`config.mk`:
```
export PLATFORM = ihp-sg13g2
export DESIGN_NAME = mash_stage
export DESIGN_NICKNAME = d
export VERILOG_FILES = /design/src/rtl/mash_pkg.sv /design/src/rtl/mash_ddiff.sv /design/src/rtl/mash_stage.sv
export SDC_FILE = /design/constraint.sdc
export NUM_CORES = 1
export LEC_CHECK = 0
export ABC_AREA = 1
export BUFFER_PORTS_ARGS = -buffer_cell sg13g2_buf_2
export CAP_MARGIN = 20
export CELL_PAD_IN_SITES_DETAIL_PLACEMENT = 1
export CELL_PAD_IN_SITES_GLOBAL_PLACEMENT = 1
export CORE_ASPECT_RATIO = 2
export CORE_MARGIN = 20
export CORE_UTILIZATION = 40
export CTS_BUF_LIST = sg13g2_buf_8 sg13g2_buf_16
export CTS_CLUSTER_DIAMETER = 100
export CTS_CLUSTER_SIZE = 8
export DETAILED_ROUTE_END_ITERATION = 8
export PLACE_DENSITY_LB_ADDON = 0.15
export SYNTH_ARGS = -nofsm -noshare
export SYNTH_HDL_FRONTEND = slang
export SYNTH_SLANG_ARGS = --single-unit
export TNS_END_PERCENT = 50
```
`constraint.sdc`:
```
create_clock -name clk -period 1.35 [get_ports clk]
set_input_delay 0.135 -clock clk [delete_from_list [all_inputs] [get_ports clk]]
set_output_delay 0.135 -clock clk [all_outputs]
set_load 0.02 [all_outputs]
```
`src/rtl/mash_pkg.sv`:
```
`default_nettype none
// ============================================================================
// Module   : mash_pkg
// Purpose  : Shared widths, output-width helper and dither LFSR constants
//            for the MASH stage.
// Revision : 1.0
// ============================================================================
package mash_pkg;

   localparam int MASH_IN_W       = 32;
   localparam int MASH_Q_W        = 16;
   localparam int MASH_DIFF_ORDER = 1;
   localparam int MASH_ALIGN_DLY  = 2;

   // Galois form of x^16+x^14+x^13+x^11+1, right-shifting
   localparam logic [15:0] MASH_LFSR_SEED = 16'hACE1;
   localparam logic [15:0] MASH_LFSR_TAPS = 16'hB400;

   function automatic int calc_cw(input int q_w, input int order);
      return q_w + order - 1;
   endfunction

endpackage
`default_nettype wire

```
`src/rtl/mash_ddiff.sv`:
```
`default_nettype none
// ============================================================================
// Module   : mash_ddiff
// Purpose  : One registered first difference (a - a_prev), advanced on ce.
// Revision : 1.0
// ============================================================================
module mash_ddiff
   import mash_pkg::*;
#(
   parameter int W = MASH_Q_W + 1
) (
   input  logic                clk,
   input  logic                rst,
   input  logic                ce,
   input  logic signed [W-1:0] i_a,
   output logic signed [W-1:0] o_d
);

   logic signed [W-1:0] r_prev;
   logic signed [W-1:0] r_d;

   always_ff @(posedge clk) begin
      if (rst) begin
         r_prev <= '0;
         r_d    <= '0;
      end else if (ce) begin
         r_prev <= i_a;
         r_d    <= i_a - r_prev;
      end
   end

   assign o_d = r_d;

endmodule
`default_nettype wire

```
`src/rtl/mash_stage.sv`:
```
`default_nettype none
// ============================================================================
// Module   : mash_stage
// Purpose  : MASH quantiser stage: split target into quantised MSBs and
//            residue, difference the MSBs DIFF_ORDER times, emit sign-magnitude.
//            Optional dither enabled by defining MASH_STAGE_DITHER_EN.
// Revision : 1.0
// ============================================================================
module mash_stage
   import mash_pkg::*;
#(
   parameter int  IN_W       = MASH_IN_W,
   parameter int  Q_W        = MASH_Q_W,
   parameter int  DIFF_ORDER = MASH_DIFF_ORDER,
   parameter int  ALIGN_DLY  = MASH_ALIGN_DLY,
   localparam int CW         = calc_cw(Q_W, DIFF_ORDER)
) (
   input  logic            clk,
   input  logic            rst,
   input  logic            ce,
   input  logic [IN_W-1:0] A,
   output logic [CW-1:0]   C,
   output logic            Csgn,
   output logic [IN_W-1:0] nxttgt,
   output logic            out_valid
);

   localparam int          DW     = Q_W + DIFF_ORDER;
   localparam int          LAT    = 1 + DIFF_ORDER + ALIGN_DLY;
   localparam logic [3:0]  c_FILL = 4'(LAT);

   logic [IN_W-1:0] w_a;

`ifdef MASH_STAGE_DITHER_EN
   logic [15:0] r_lfsr;

   always_ff @(posedge clk) begin
      if (rst) begin
         r_lfsr <= MASH_LFSR_SEED;
      end else if (ce) begin
         r_lfsr <= (r_lfsr >> 1) ^ (r_lfsr[0] ? MASH_LFSR_TAPS : 16'h0000);
      end
   end

   assign w_a = A + IN_W'(r_lfsr[0]);
`else
   assign w_a = A;
`endif

   logic [Q_W-1:0]  r_quant;
   logic [IN_W-1:0] r_nxttgt;

   always_ff @(posedge clk) begin
      if (rst) begin
         r_quant  <= '0;
         r_nxttgt <= '0;
      end else if (ce) begin
         r_quant  <= w_a[IN_W-1 -: Q_W];
         r_nxttgt <= {{Q_W{1'b0}}, w_a[IN_W-Q_W-1:0]};
      end
   end

   assign nxttgt = r_nxttgt;

   // All stages share the final width; intermediate differences never exceed it.
   logic signed [DW-1:0] w_stage [0:DIFF_ORDER];
   assign w_stage[0] = signed'({{DIFF_ORDER{1'b0}}, r_quant});

   generate
      for (genvar gi = 0; gi < DIFF_ORDER; gi++) begin : g_diff
         mash_ddiff #(.W(DW)) u_ddiff (
            .clk (clk),
            .rst (rst),
            .ce  (ce),
            .i_a (w_stage[gi]),
            .o_d (w_stage[gi+1])
         );
      end
   endgenerate

   logic          w_neg;
   logic [CW-1:0] w_mag;

   assign w_neg = w_stage[DIFF_ORDER][DW-1];
   assign w_mag = w_neg ? CW'(-w_stage[DIFF_ORDER]) : CW'(w_stage[DIFF_ORDER]);

   generate
      if (ALIGN_DLY == 0) begin : g_noalign
         assign C    = w_mag;
         assign Csgn = w_neg;
      end else begin : g_align
         logic [CW:0] r_dly [0:ALIGN_DLY-1];

         always_ff @(posedge clk) begin
            if (rst) begin
               for (int i = 0; i < ALIGN_DLY; i++) r_dly[i] <= '0;
            end else if (ce) begin
               r_dly[0] <= {w_mag, w_neg};
               for (int i = 1; i < ALIGN_DLY; i++) r_dly[i] <= r_dly[i-1];
            end
         end

         assign {C, Csgn} = r_dly[ALIGN_DLY-1];
      end
   endgenerate

   logic [3:0] r_fill;

   always_ff @(posedge clk) begin
      if (rst) begin
         r_fill <= '0;
      end else if (ce && (r_fill != c_FILL)) begin
         r_fill <= r_fill + 4'd1;
      end
   end

   assign out_valid = (r_fill == c_FILL);

endmodule
`default_nettype wire

```
==> results by group, run 1 <==
Logic synthesis
  • Yosys top cell area share: 54.8%
  • Syn avg cell area: 14.8 sq um
  • Yosys cell types: 27
  • Flop and latch count out of synthesis: 103
  • Cell taking the most area after synthesis: dfrbpq_1
  • Most common flop cell mapped by yosys: dfrbpq_1
  • Cells after Synth: 621
  • Post-Syn Area: 9210 sq um
  • Syn. warnings: 1
  • Top cells by area, synth: dfrbpq_1, o21ai_1, nand2_1, inv_1, buf_1
  • Sequential share of the synthesized area: 54.8%

Setup path
  • Crit path launch: g_diff[0].u_ddiff.r_prev[0]
  • Reg-to-Reg Start: g_diff[0].u_ddiff.r_prev[0]
  • Critical-path top delay cell: dfrbpq_2
  • Startpoint class of the critical path: flop
  • Reg2Reg Depth: 21
  • Crit path arrival time: 1.83 ns
  • R2r endpoint: g_diff[0].u_ddiff.o_d[15]
  • WS Path Type: reg2reg
  • Worst path required time: 1.53 ns
  • Crit end category: flop
  • Cell mode on critical path: nand2_2
  • Reg2reg setup slack: -0.30 ns
  • CP max FO: 2
  • CP max stage delay: 0.19 ns
  • Crit-path cells: inv_4 > nor2_2 > o21ai_1 > nand2_2 > nand2_2 > nand2_2 > nand2_2 > nand3_1 > nand2_2 > nand3_1 > nand2_2 > nand2_2 > nand2_2 > nand2_2 > nand2_2 > nand2_2 > nand2_2 > nand2_2 > nand2_2 > nand3_1 > nand2_1

Routing
  • Final ANT Viol Nets: 0
  • Vias per Instance: 4.89
  • Initial DRC Count: 166
  • DRC violations left: 0
  • Router iterations before antenna repair: 4
  • Vias: 4458
  • Wire per inst: 20.8 microns
  • Total Wirelength: 18900 microns

STA
  • RSZ-0062 raised after global routing: yes
  • Final Cycle Share: 122%
  • Max_slew headroom: 91.5%
  • Setup TNS: -2.67 ns
  • Final hold slack: 0.0151 ns
  • Worst-margin pin slew: 0.213 ns
  • Max Transition Viols Final: 0
  • Clk_skew: 0.00597 ns
  • PnR worst setup slack: -0.299 ns
  • Max-fanout violation count: 1
  • # setup viols final: 14
  • Final Hold Vio Count: 0
  • Tmin final: 1.65 ns
  • Max Fclk: 0.606 GHz

CTS
  • Clock Path Buffers: 2
  • CTS Sinks: 103
  • CTS H-Tree Depth: 4
  • CTS tree: built
  • Clock-pin slew on the worst setup and hold paths: 0.03 ns
  • Clk Latency, worst-skew pair: 0.30 ns
  • CTS root buffer: buf_8
  • Total CTS buffers: 17

Floorplan
  • Die area: 37500 sq um
  • DIE WIDTH: 147 microns
  • Ports: 85
  • Starting Density: 40.7%
  • Placeable Area: 22700 sq um
  • # Taps: 0
  • Row count: 56
  • Die Span Y: 255 microns

Run
  • Max Cap Viol: 0

Place
  • IO Port Bufs: 68
  • Placed instance count: 838
  • HPWL Detailed: 14100 microns
  • Gpl congestion: 0.546
  • Pre-CTS WS: -0.267 ns

Pwr
  • NetSw: 1.47 mW
  • Worst vdd ir: 11.0 mV
  • Leakage Power: 618 nW
  • Pwr dens: 641 nW/um^2
  • Cell Int Power: 6.51 mW
  • Clock power frac: 33.8%
  • Combinational Power Share: 10.8%
  • Net Sw Frac: 18.5%
  • Flop pwr share: 55.4%

Hold path
  • Worst Hold Depth: 3
  • Worst Hold End: r_quant[5]
  • Worst hold path type: in2reg
  • Hold Crit Start: A[21]

Layout
  • Commonest non-fill, non-tap cell in the layout: o21ai_1
  • Leading cell types in the layout, fill and taps excluded: o21ai_1, tiehi, nand2_1
  • Ant diodes: 0
  • Final net count: 940
  • Share of layout cells above drive strength 1: 17.0%
  • Area delta synth->final: 35.3%
  • Layout Cells excl Fill: 912
  • Fill count: 1601

Run status
  • Outcome: complete, but fails checks
  • Failing checks: fanout limit, setup timing

Global routing
  • First-pass GRT wire length: 30800 microns
  • Pin count of the biggest net entering global routing: 17
  • Vias in the first global route: 4928
  • Total GRT Usage: 7.19%
  • Initial antenna violation count: 0
  • Grt ovf: 0
critical path: cells and delay by family, from the launching register on:
kind,cells,cell delay (ns)
simple gates,19,1.14
flops,1,0.19
compound gates,1,0.16
buf+inv,1,0.03
power groups by stage:
stage | combinational (mW) | clock (mW) | sequential (mW)
final | 0.860 | 2.70 | 4.42
after global routing | 0.980 | 2.89 | 4.43
after CTS | 0.846 | 2.77 | 4.42
after detailed placement | 0.718 | 0 | 4.46
after global placement | 0.691 | 0 | 4.45
after floorplan | 0.455 | 0 | 4.45
worst max-delay path by stage:
stage,end,slack [ns],depth (start not counted)
floorplan,g_diff[0].u_ddiff.o_d[15],-0.07,21
global placement,g_align.r_dly[0][16],-0.16,12
detailed placement,g_align.r_dly[0][16],-0.27,12
CTS,g_align.r_dly[0][16],-0.26,12
global route,g_diff[0].u_ddiff.o_d[15],-0.46,21
finish,g_diff[0].u_ddiff.o_d[15],-0.30,21
routing by layer:
layer | vias up | global-route usage (%) | wire length (microns)
Metal1 | 2485 | - | -
Metal2 | 1906 | 20.0 | 11400
Metal3 | 67 | 9.75 | 7080
Metal4 | 0 | 0.245 | 446
Metal5 | - | 0 | 0
sequential cells by signal (all words and copies together) (netlist names):
signal                 count
r_quant                   16
r_fill                     4
nxttgt                    16
g_diff.u_ddiff.r_prev     16
g_diff.u_ddiff.o_d        17
g_align.r_dly             34
Yosys cell counts (4+ instances only):
cell type and count:
nand2_2 22, nor2_1 38, a21oi_1 27, nand2b_1 4, nand3_1 17, o21ai_1 122
inv_1 92, nand2_1 104, dfrbpq_1 103, buf_1 52, nor2_2 4, xnor2_1 8
nor3_1 5
per-stage QoR:
| stage | instance area (sq um) | util, % | total power, mW |
|---|---|---|---|
| final | 12500 | 55.0 | 7.98 |
| after floorplan | 10100 | - | 4.91 |
| after global routing | 12500 | 55.0 | 8.31 |
| after CTS | 12400 | 54.9 | 8.04 |
| after global placement | 11000 | 48.4 | 5.14 |
| after detailed placement | 11000 | 48.4 | 5.18 |
kinds of logic after synthesis:
logic type / synth area share (%)
AOI/OAI and AO/OA: 15.2
xor gates and xnor gates: 1.58
buffers and inverters: 10.3
DFF: 54.8
other: 0.158
and+or+nand+nor: 18.0
final cells by class:
type	count	area [sq um]	share of cell area, %
Tie cell	119	864	6.93
Sequential cell	103	5050	40.6
Timing Repair Buffer	202	1950	15.6
Multi-Input combinational cell	367	3260	26.2
Clock inverter	9	49.0	0.393
Inverter	95	532	4.27
Clock buffer	17	749	6.01
repair_timing:
item | CTS | global route
resized for setup | 12 | 13
endpoints found under the setup margin | 12 | 19
pin swaps | 2 | 15
setup buffers | 27 | 15
endpoints found under the hold margin | 27 | 2
hold buffers | 26 | 2
No activity file was read; power rests on OpenSTA's default activity.
==> run 2: changes to the inputs <==
--- a/config.mk
+++ b/config.mk
@@ -12,8 +12,8 @@
 export CELL_PAD_IN_SITES_GLOBAL_PLACEMENT = 1
 export CORE_ASPECT_RATIO = 2
 export CORE_MARGIN = 20
-export CORE_UTILIZATION = 40
-export CTS_BUF_LIST = sg13g2_buf_8 sg13g2_buf_16
+export CORE_UTILIZATION = 41
+export CTS_BUF_LIST = sg13g2_buf_8
 export CTS_CLUSTER_DIAMETER = 100
 export CTS_CLUSTER_SIZE = 8
 export DETAILED_ROUTE_END_ITERATION = 8
==> run 2 against run 1 <==
Effect of this change: the flow still finishes with violations (fanout limit, setup timing); die area fell by 1.9%; global-route usage fell by 0.095 points; critical path depth rose by 1; non-clock buffer count fell by 18; sequential cell count did not move; design area fell by 5.7%; final cell count fell by 1.3%; largest cell class unchanged.
==> results by group, run 2 (synthesis results as in run 1) <==
CTS
  • CTS tree: built (unchanged)
  • CTS H-Tree Depth: 4 (unchanged)
  • CTS root buffer: buf_8 (unchanged)
  • Clk Latency, worst-skew pair: 0.24 ns (was 0.30 ns)
  • Post-cts hold buffer count: 0 (was 26)
  • CTS Sinks: 103 (unchanged)
  • Clock Path Buffers: 2 (unchanged)
  • Clock-pin slew on the worst setup and hold paths: 0.03 ns (about the same)
  • Total CTS buffers: 17 (unchanged)

Hold path
  • Hold Crit Start: A[24] (was A[21])
  • Worst Hold Depth: 3 (unchanged)
  • Worst hold path type: in2reg (unchanged)
  • Worst Hold End: r_quant[8] (was r_quant[5])

Place
  • Gpl congestion: 0.548 (was 0.546)
  • HPWL Detailed: 14000 microns (was 14100 microns)
  • IO Port Bufs: 68 (unchanged)
  • Pre-CTS WS: -0.219 ns (was -0.267 ns)

Routing
  • Final ANT Viol Nets: 0 (unchanged)
  • Vias per Instance: 4.89 (about the same)
  • DRT Metal2 WL: 10600 microns (was 11400 microns)
  • Router iterations before antenna repair: 4 (unchanged)
  • Metal3 wire len: 7230 microns (was 7080 microns)
  • Wire per inst: 20.2 microns (was 20.8 microns)
  • Total Wirelength: 18200 microns (was 18900 microns)
  • DRC violations left: 0 (unchanged)
  • Metal4 wire len: 362 microns (was 446 microns)
  • Initial DRC Count: 161 (was 166)
  • Vias: 4399 (was 4458)

Layout
  • Max FFs per register: 34 (unchanged)
  • Fill count: 1637 (was 1601)
  • Ant diodes: 0 (unchanged)
  • Area delta synth->final: 27.5% (was 35.3%)
  • Leading cell types in the layout, fill and taps excluded: o21ai_1, inv_1, tiehi (was o21ai_1, tiehi, nand2_1)
  • Final core occ: 53.5% (was 55.0%)
  • Multi-input logic area: 3260 sq um (about the same)
  • Reg with most FFs: g_align.r_dly (unchanged)
  • Commonest non-fill, non-tap cell in the layout: o21ai_1 (unchanged)
  • Final net count: 922 (was 940)
  • FF+latch area: 5050 sq um (about the same)
  • Share of layout cells above drive strength 1: 17.0% (about the same)

Floorplan
  • Die Span Y: 252 microns (was 255 microns)
  • Die area: 36800 sq um (was 37500 sq um)
  • Row count: 55 (was 56)
  • Starting Density: 42.0% (was 40.7%)
  • DIE WIDTH: 146 microns (was 147 microns)
  • # Taps: 0 (unchanged)
  • Placeable Area: 22000 sq um (was 22700 sq um)
  • Ports: 85 (unchanged)

Global routing
  • Total GRT Usage: 7.10% (was 7.19%)
  • Initial antenna violation count: 0 (unchanged)
  • First-pass GRT wire length: 29600 microns (was 30800 microns)
  • Pin count of the biggest net entering global routing: 17 (unchanged)
  • Grt ovf: 0 (unchanged)
  • Vias in the first global route: 4706 (was 4928)

Run status
  • Failing checks: fanout limit, setup timing (unchanged)
  • Outcome: complete, but fails checks (unchanged)

STA
  • Worst-margin pin slew: 0.201 ns (was 0.213 ns)
  • Max_slew headroom: 92.0% (was 91.5%)
  • Max Transition Viols Final: 0 (unchanged)
  • Max Fclk: 0.591 GHz (was 0.606 GHz)
  • Final Cycle Share: 125% (was 122%)
  • Max-fanout violation count: 1 (unchanged)
  • Clk_skew: 0.00474 ns (was 0.00597 ns)
  • RSZ-0062 raised after global routing: yes (unchanged)
  • Final Hold Vio Count: 0 (unchanged)
  • PnR worst setup slack: -0.341 ns (was -0.299 ns)
  • Tmin final: 1.69 ns (was 1.65 ns)
  • # setup viols final: 15 (was 14)

Setup path
  • Crit path arrival time: 1.81 ns (was 1.83 ns)
  • R2r endpoint: g_diff[0].u_ddiff.o_d[15] (unchanged)
  • Reg2Reg Depth: 22 (was 21)
  • Startpoint class of the critical path: flop (unchanged)
  • Worst path required time: 1.47 ns (was 1.53 ns)
  • Reg-to-Reg Start: g_diff[0].u_ddiff.r_prev[0] (unchanged)
  • Crit end category: flop (unchanged)
  • WS Path Type: reg2reg (unchanged)
  • CP max FO: 2 (unchanged)
  • Reg2reg setup slack: -0.34 ns (was -0.30 ns)

Pwr
  • Leakage Power: 591 nW (was 618 nW)
  • Pwr dens: 591 nW/um^2 (was 641 nW/um^2)
  • Worst vdd ir: 5.74 mV (was 11.0 mV)

Run
  • Max Cap Viol: 0 (unchanged)
[run 2: changes by cell type in the layout (fill, tap and decap cells not counted), sizes merged]
cell / previous run / this run
inv: 104 / 110
buf: 191 / 201
dlygate4sd3: 28 / 0
[run 2: timing repair]
| action | CTS | global route |
|---|---|---|
| endpoints found under the setup margin | 12 | 19 |
| setup buffers | 24 | 10 |
| gates resized for setup | 10 | 21 |
| pin swaps | 5 | 7 |
[run 2: worst max path at each step]
stage,start,end,slack (ns),cells past startpoint
floorplan,g_diff[0].u_ddiff.r_prev[0],g_diff[0].u_ddiff.o_d[15],-0.07,21
finish,g_diff[0].u_ddiff.r_prev[0],g_diff[0].u_ddiff.o_d[15],-0.34,22
detailed placement,g_diff[0].u_ddiff.o_d[2],g_align.r_dly[0][16],-0.22,12
CTS,g_diff[0].u_ddiff.o_d[0],g_align.r_dly[0][16],-0.22,12
global placement,g_diff[0].u_ddiff.o_d[2],g_align.r_dly[0][16],-0.16,12
global route,g_diff[0].u_ddiff.r_prev[1],g_diff[0].u_ddiff.o_d[16],-0.50,21
[run 2: stage by stage]
stage / TNS [ns] / hold WS [ns] / cells / power (mW) / instance area (sq um)
global route: -5.64 / 0.0370 / 900 / 7.24 / 11700
floorplan: -0.191 / 0.234 / 738 / 4.91 / 10100
CTS: -1.88 / 0.0427 / 896 / 6.96 / 11600
finish: -2.95 / 0.0602 / 900 / 6.94 / 11700
global placement: -1.11 / 0.275 / 840 / 5.13 / 10900
detailed placement: -1.60 / 0.280 / 840 / 5.17 / 10900
[run 2: power breakdown]
group          switching [mW]  internal [mW]
sequential             0.0628           4.35
combinational           0.487          0.309
clock                   0.782          0.953
total                    1.33           5.61
[run 2: layout make-up]
type                            count  area share [%]
Clock inverter                     15           0.695
Tie cell                          119            7.35
Timing Repair Buffer              184            13.3
Multi-Input combinational cell    367            27.7
Sequential cell                   103            43.0
Inverter                           95            4.57
Clock buffer                       17            3.41
[run 2: critical path: stages, from the launching register on]
cell and delay, ns:
dfrbpq_2 0.19, inv_4 0.03, nor2_2 0.03, o21ai_1 0.15, buf_1 0.12, nand2_2 0.06, nand2_2 0.04, nand2_2 0.06
nand2_2 0.04, nand3_1 0.11, nand2_2 0.06, nand3_1 0.11, nand2_2 0.07, nand2_2 0.06, nand2_2 0.04, nand2_2 0.05
nand2_2 0.04, nand2_2 0.05, nand2_2 0.04, nand2_2 0.05, nand2_2 0.03, nand3_1 0.08, nand2_1 0.04
[run 2: per-layer routing]
| layer | up-vias | track usage, % | part of all wire, % |
|---|---|---|---|
| Metal5 | - | 0 | 0 |
| Metal1 | 2444 | - | - |
| Metal3 | 48 | 9.85 | 40 |
| Metal4 | 0 | 0.166 | 2.0 |
| Metal2 | 1907 | 19.7 | 58 |
==> run 3: changes to the inputs <==
--- a/config.mk
+++ b/config.mk
@@ -6,18 +6,19 @@
 export NUM_CORES = 1
 export LEC_CHECK = 0
 export ABC_AREA = 1
-export BUFFER_PORTS_ARGS = -buffer_cell sg13g2_buf_2
 export CAP_MARGIN = 20
 export CELL_PAD_IN_SITES_DETAIL_PLACEMENT = 1
 export CELL_PAD_IN_SITES_GLOBAL_PLACEMENT = 1
 export CORE_ASPECT_RATIO = 2
 export CORE_MARGIN = 20
-export CORE_UTILIZATION = 41
+export CORE_UTILIZATION = 45
 export CTS_BUF_LIST = sg13g2_buf_8
 export CTS_CLUSTER_DIAMETER = 100
 export CTS_CLUSTER_SIZE = 8
 export DETAILED_ROUTE_END_ITERATION = 8
+export DONT_BUFFER_PORTS = 1
 export PLACE_DENSITY_LB_ADDON = 0.15
+export RECOVER_POWER = 50
 export SYNTH_ARGS = -nofsm -noshare
 export SYNTH_HDL_FRONTEND = slang
 export SYNTH_SLANG_ARGS = --single-unit
==> run 3 against run 2 <==
Effect of this change: the run still ends with fanout limit, setup timing unresolved; sequential share of layout area is 0.99 points higher; sequential cell count stayed put; first-iteration DRC count is 1.2% lower; register-to-register slack better by 0.15 ns; design area is 2.2% lower; power is 0.52% lower; fmax is 9.4% higher; clock skew is 0.0047 ns higher; count of clock-buffer cells in the layout stayed put; sequential power is 0.9% higher; die area is 7.0% lower; critical path depth is 2 lower.
==> results by group, run 3 (synthesis results as in run 1) <==
Layout
  • Share of layout cells above drive strength 1: 8.24% (was 17.0%)
  • Area delta synth->final: 24.7% (was 27.5%)
  • Fill count: 1368 (was 1637)
  • Leading cell types in the layout, fill and taps excluded: o21ai_1, inv_1, tiehi (unchanged)
  • Ant diodes: 0 (unchanged)
  • Max FFs per register: 34 (unchanged)
  • Final net count: 872 (was 922)
  • Fin area: 11500 sq um (was 11700 sq um)
  • Commonest non-fill, non-tap cell in the layout: o21ai_1 (unchanged)
  • Reg with most FFs: g_align.r_dly (unchanged)

Setup path
  • Startpoint class of the critical path: flop (unchanged)
  • WP depth: 20 (was 22)
  • Crit-path cells: inv_4 > nor2_2 > o21ai_1 > nand2_2 > nand2_2 > nand2_2 > nand2_2 > nand2_2 > nand2_2 > nand3_1 > nand2_2 > nand3_1 > nand2_2 > nand2_2 > nand2_2 > buf_1 > buf_2 > a21oi_1 > o21ai_1 > o21ai_1 (was inv_4 > nor2_2 > o21ai_1 > buf_1 > nand2_2 > nand2_2 > nand2_2 > nand2_2 > nand3_1 > nand2_2 > nand3_1 > nand2_2 > nand2_2 > nand2_2 > nand2_2 > nand2_2 > nand2_2 > nand2_2 > nand2_2 > nand2_2 > nand3_1 > nand2_1)
  • CP bufs+invs: 3 (was 2)
  • R2r endpoint: g_diff[0].u_ddiff.o_d[12] (was g_diff[0].u_ddiff.o_d[15])
  • CP max stage delay: 0.20 ns (was 0.19 ns)
  • End of the critical path: g_diff[0].u_ddiff.o_d[12] (was g_diff[0].u_ddiff.o_d[15])
  • Critical-path top delay cell: dfrbpq_2 (unchanged)
  • Reg-to-Reg Start: g_diff[0].u_ddiff.r_prev[0] (unchanged)
  • Crit end category: flop (unchanged)
  • Worst path required time: 1.46 ns (was 1.47 ns)
  • Reg2reg setup slack: -0.20 ns (was -0.34 ns)
  • CP top delay family: simple AND/OR/NAND/NOR gates (unchanged)
  • WS Path Type: reg2reg (unchanged)
  • Crit path arrival time: 1.65 ns (was 1.81 ns)
  • Cell mode on critical path: nand2_2 (unchanged)
  • CP max FO: 2 (unchanged)
  • Crit path launch: g_diff[0].u_ddiff.r_prev[0] (unchanged)
  • Reg2Reg Depth: 20 (was 22)

Pwr
  • Worst vdd ir: 9.18 mV (was 5.74 mV)
  • Pwr dens: 601 nW/um^2 (was 591 nW/um^2)
  • Net Sw Frac: 18.8% (was 19.2%)
  • Cell Int Power: 5.61 mW (about the same)
  • Clock power frac: 24.8% (was 25.0%)
  • NetSw: 1.30 mW (was 1.33 mW)
  • Flop pwr share: 64.4% (was 63.6%)
  • Leakage Power: 491 nW (was 591 nW)
  • Combinational Power Share: 10.8% (was 11.5%)

Hold path
  • Worst hold path type: in2reg (unchanged)

STA
  • PnR worst setup slack: -0.196 ns (was -0.341 ns)
  • Tmin final: 1.55 ns (was 1.69 ns)
  • Final hold slack: 0.0229 ns (was 0.0602 ns)
  • Max Fclk: 0.647 GHz (was 0.591 GHz)
  • Setup TNS: -1.52 ns (was -2.95 ns)
  • RSZ-0062 raised after global routing: yes (unchanged)
  • Max_slew headroom: 91.3% (was 92.0%)
  • Final Cycle Share: 114% (was 125%)
  • Max Transition Viols Final: 0 (unchanged)
  • Clk_skew: 0.00942 ns (was 0.00474 ns)
  • # setup viols final: 12 (was 15)
  • Final Hold Vio Count: 0 (unchanged)
  • Max-fanout violation count: 1 (unchanged)
  • Worst-margin pin slew: 0.217 ns (was 0.201 ns)

Global routing
  • Total GRT Usage: 7.36% (was 7.10%)
  • Pin count of the biggest net entering global routing: 17 (unchanged)
  • First-pass GRT wire length: 28400 microns (was 29600 microns)
  • Grt ovf: 0 (unchanged)
  • Vias in the first global route: 4533 (was 4706)
  • Initial antenna violation count: 0 (unchanged)

Floorplan
  • Starting Density: 46.5% (was 42.0%)
  • Die area: 34200 sq um (was 36800 sq um)
  • Row count: 52 (was 55)
  • Ports: 85 (unchanged)
  • DIE WIDTH: 141 microns (was 146 microns)
  • Placeable Area: 19800 sq um (was 22000 sq um)
  • Die Span Y: 242 microns (was 252 microns)
  • # Taps: 0 (unchanged)

CTS
  • Total CTS buffers: 17 (unchanged)
  • CTS tree: built (unchanged)
  • Clock-pin slew on the worst setup and hold paths: 0.03 ns (about the same)
  • Clk Latency, worst-skew pair: 0.23 ns (was 0.24 ns)
  • Clock Path Buffers: 2 (unchanged)
  • CTS root buffer: buf_8 (unchanged)
  • CTS Sinks: 103 (unchanged)
  • CTS H-Tree Depth: 4 (unchanged)

Routing
  • Wire per inst: 20.5 microns (was 20.2 microns)
  • DRT Metal2 WL: 10400 microns (was 10600 microns)
  • Metal3 wire len: 6720 microns (was 7230 microns)
  • Vias: 4191 (was 4399)
  • Metal4 wire len: 330 microns (was 362 microns)
  • DRC violations left: 0 (unchanged)
  • Total Wirelength: 17500 microns (was 18200 microns)
  • Initial DRC Count: 159 (was 161)
  • Final ANT Viol Nets: 0 (unchanged)
  • Top layer in use: Metal4 (unchanged)
  • Vias per Instance: 4.93 (was 4.89)
  • Router iterations before antenna repair: 4 (unchanged)

Run
  • Max Cap Viol: 0 (unchanged)

Run status
  • Failing checks: fanout limit, setup timing (unchanged)
  • Outcome: complete, but fails checks (unchanged)

Place
  • Gpl congestion: 0.557 (was 0.548)
  • HPWL Detailed: 13300 microns (was 14000 microns)
  • Dpl cell area: 10400 sq um (was 10900 sq um)
  • IO Port Bufs: 0 (was 68)
## run 3: cell types whose count changed in the layout (fill, tap and decap cells not counted), moves of 2 or more
cell	change
buf_1	-3
buf_8	-2
a21oi_2	-3
buf_2	-78
dlygate4sd3_1	+32
a21oi_1	+3
## run 3: cell type report
type,instances,area [sq um],share of cell area [%]
clock inverter,15,81.6,0.711
tie,119,864,7.52
clock buffer,17,401,3.49
timing repair buffer,134,1320,11.5
inverter,95,532,4.63
sequential,103,5050,44.0
multi-input combinational,367,3240,28.2
## run 3: how the worst min path moves through the flow
| stage | start | end | slack [ns] | cells past startpoint |
|---|---|---|---|---|
| 2_1_floorplan | A[0] | nxttgt[0] | 0.23 | 2 |
| 3_3_place_gp | rst | r_fill[1] | 0.20 | 1 |
| 3_5_place_dp | rst | r_fill[1] | 0.20 | 1 |
| 4_1_cts | A[29] | r_quant[13] | 0.0005 | 2 |
| 5_1_grt | A[17] | r_quant[1] | 0.01 | 2 |
| 6_report | A[17] | r_quant[1] | 0.02 | 2 |
## run 3: power by group through the flow
stage	Sequential, mW	Combinational, mW	Clock [mW]
final	4.45	0.743	1.72
after global routing	4.46	0.843	1.86
after CTS	4.45	0.701	1.77
after detailed placement	4.49	0.624	0
after global placement	4.48	0.597	0
after floorplan	4.45	0.455	0
## run 3: per-stage QoR
stage	instances	setup WS (ns)	util, %	power (mW)
detailed placement	773	-0.200	52.3	5.11
finish	850	-0.196	58.0	6.91
global route	850	-0.397	58.0	7.16
floorplan	738	-0.0682	-	4.91
global placement	772	-0.125	52.3	5.08
CTS	839	-0.193	57.4	6.92
## run 3: metal layers
metal	vias to the layer above	GRT usage (%)
Metal5	-	0
Metal1	2358	-
Metal3	35	10.1
Metal2	1798	20.6
Metal4	0	0
## run 3: repair_timing
action,in CTS,in global routing
hold buffers,28,4
endpoints found under the setup margin,12,16
setup buffers,6,8
pin swaps,6,4
hold endpoints to repair,31,4
gates resized for setup,9,6
## run 3: worst register-to-register path, stage by stage, from the launching register on
cell and delay [ns]:
dfrbpq_2 0.20, inv_4 0.03, nor2_2 0.03, o21ai_1 0.13, nand2_2 0.07, nand2_2 0.04
nand2_2 0.06, nand2_2 0.04, nand2_2 0.05, nand2_2 0.04, nand3_1 0.10, nand2_2 0.07
nand3_1 0.09, nand2_2 0.05, nand2_2 0.05, nand2_2 0.04, buf_1 0.08, buf_2 0.07
a21oi_1 0.06, o21ai_1 0.06, o21ai_1 0.06
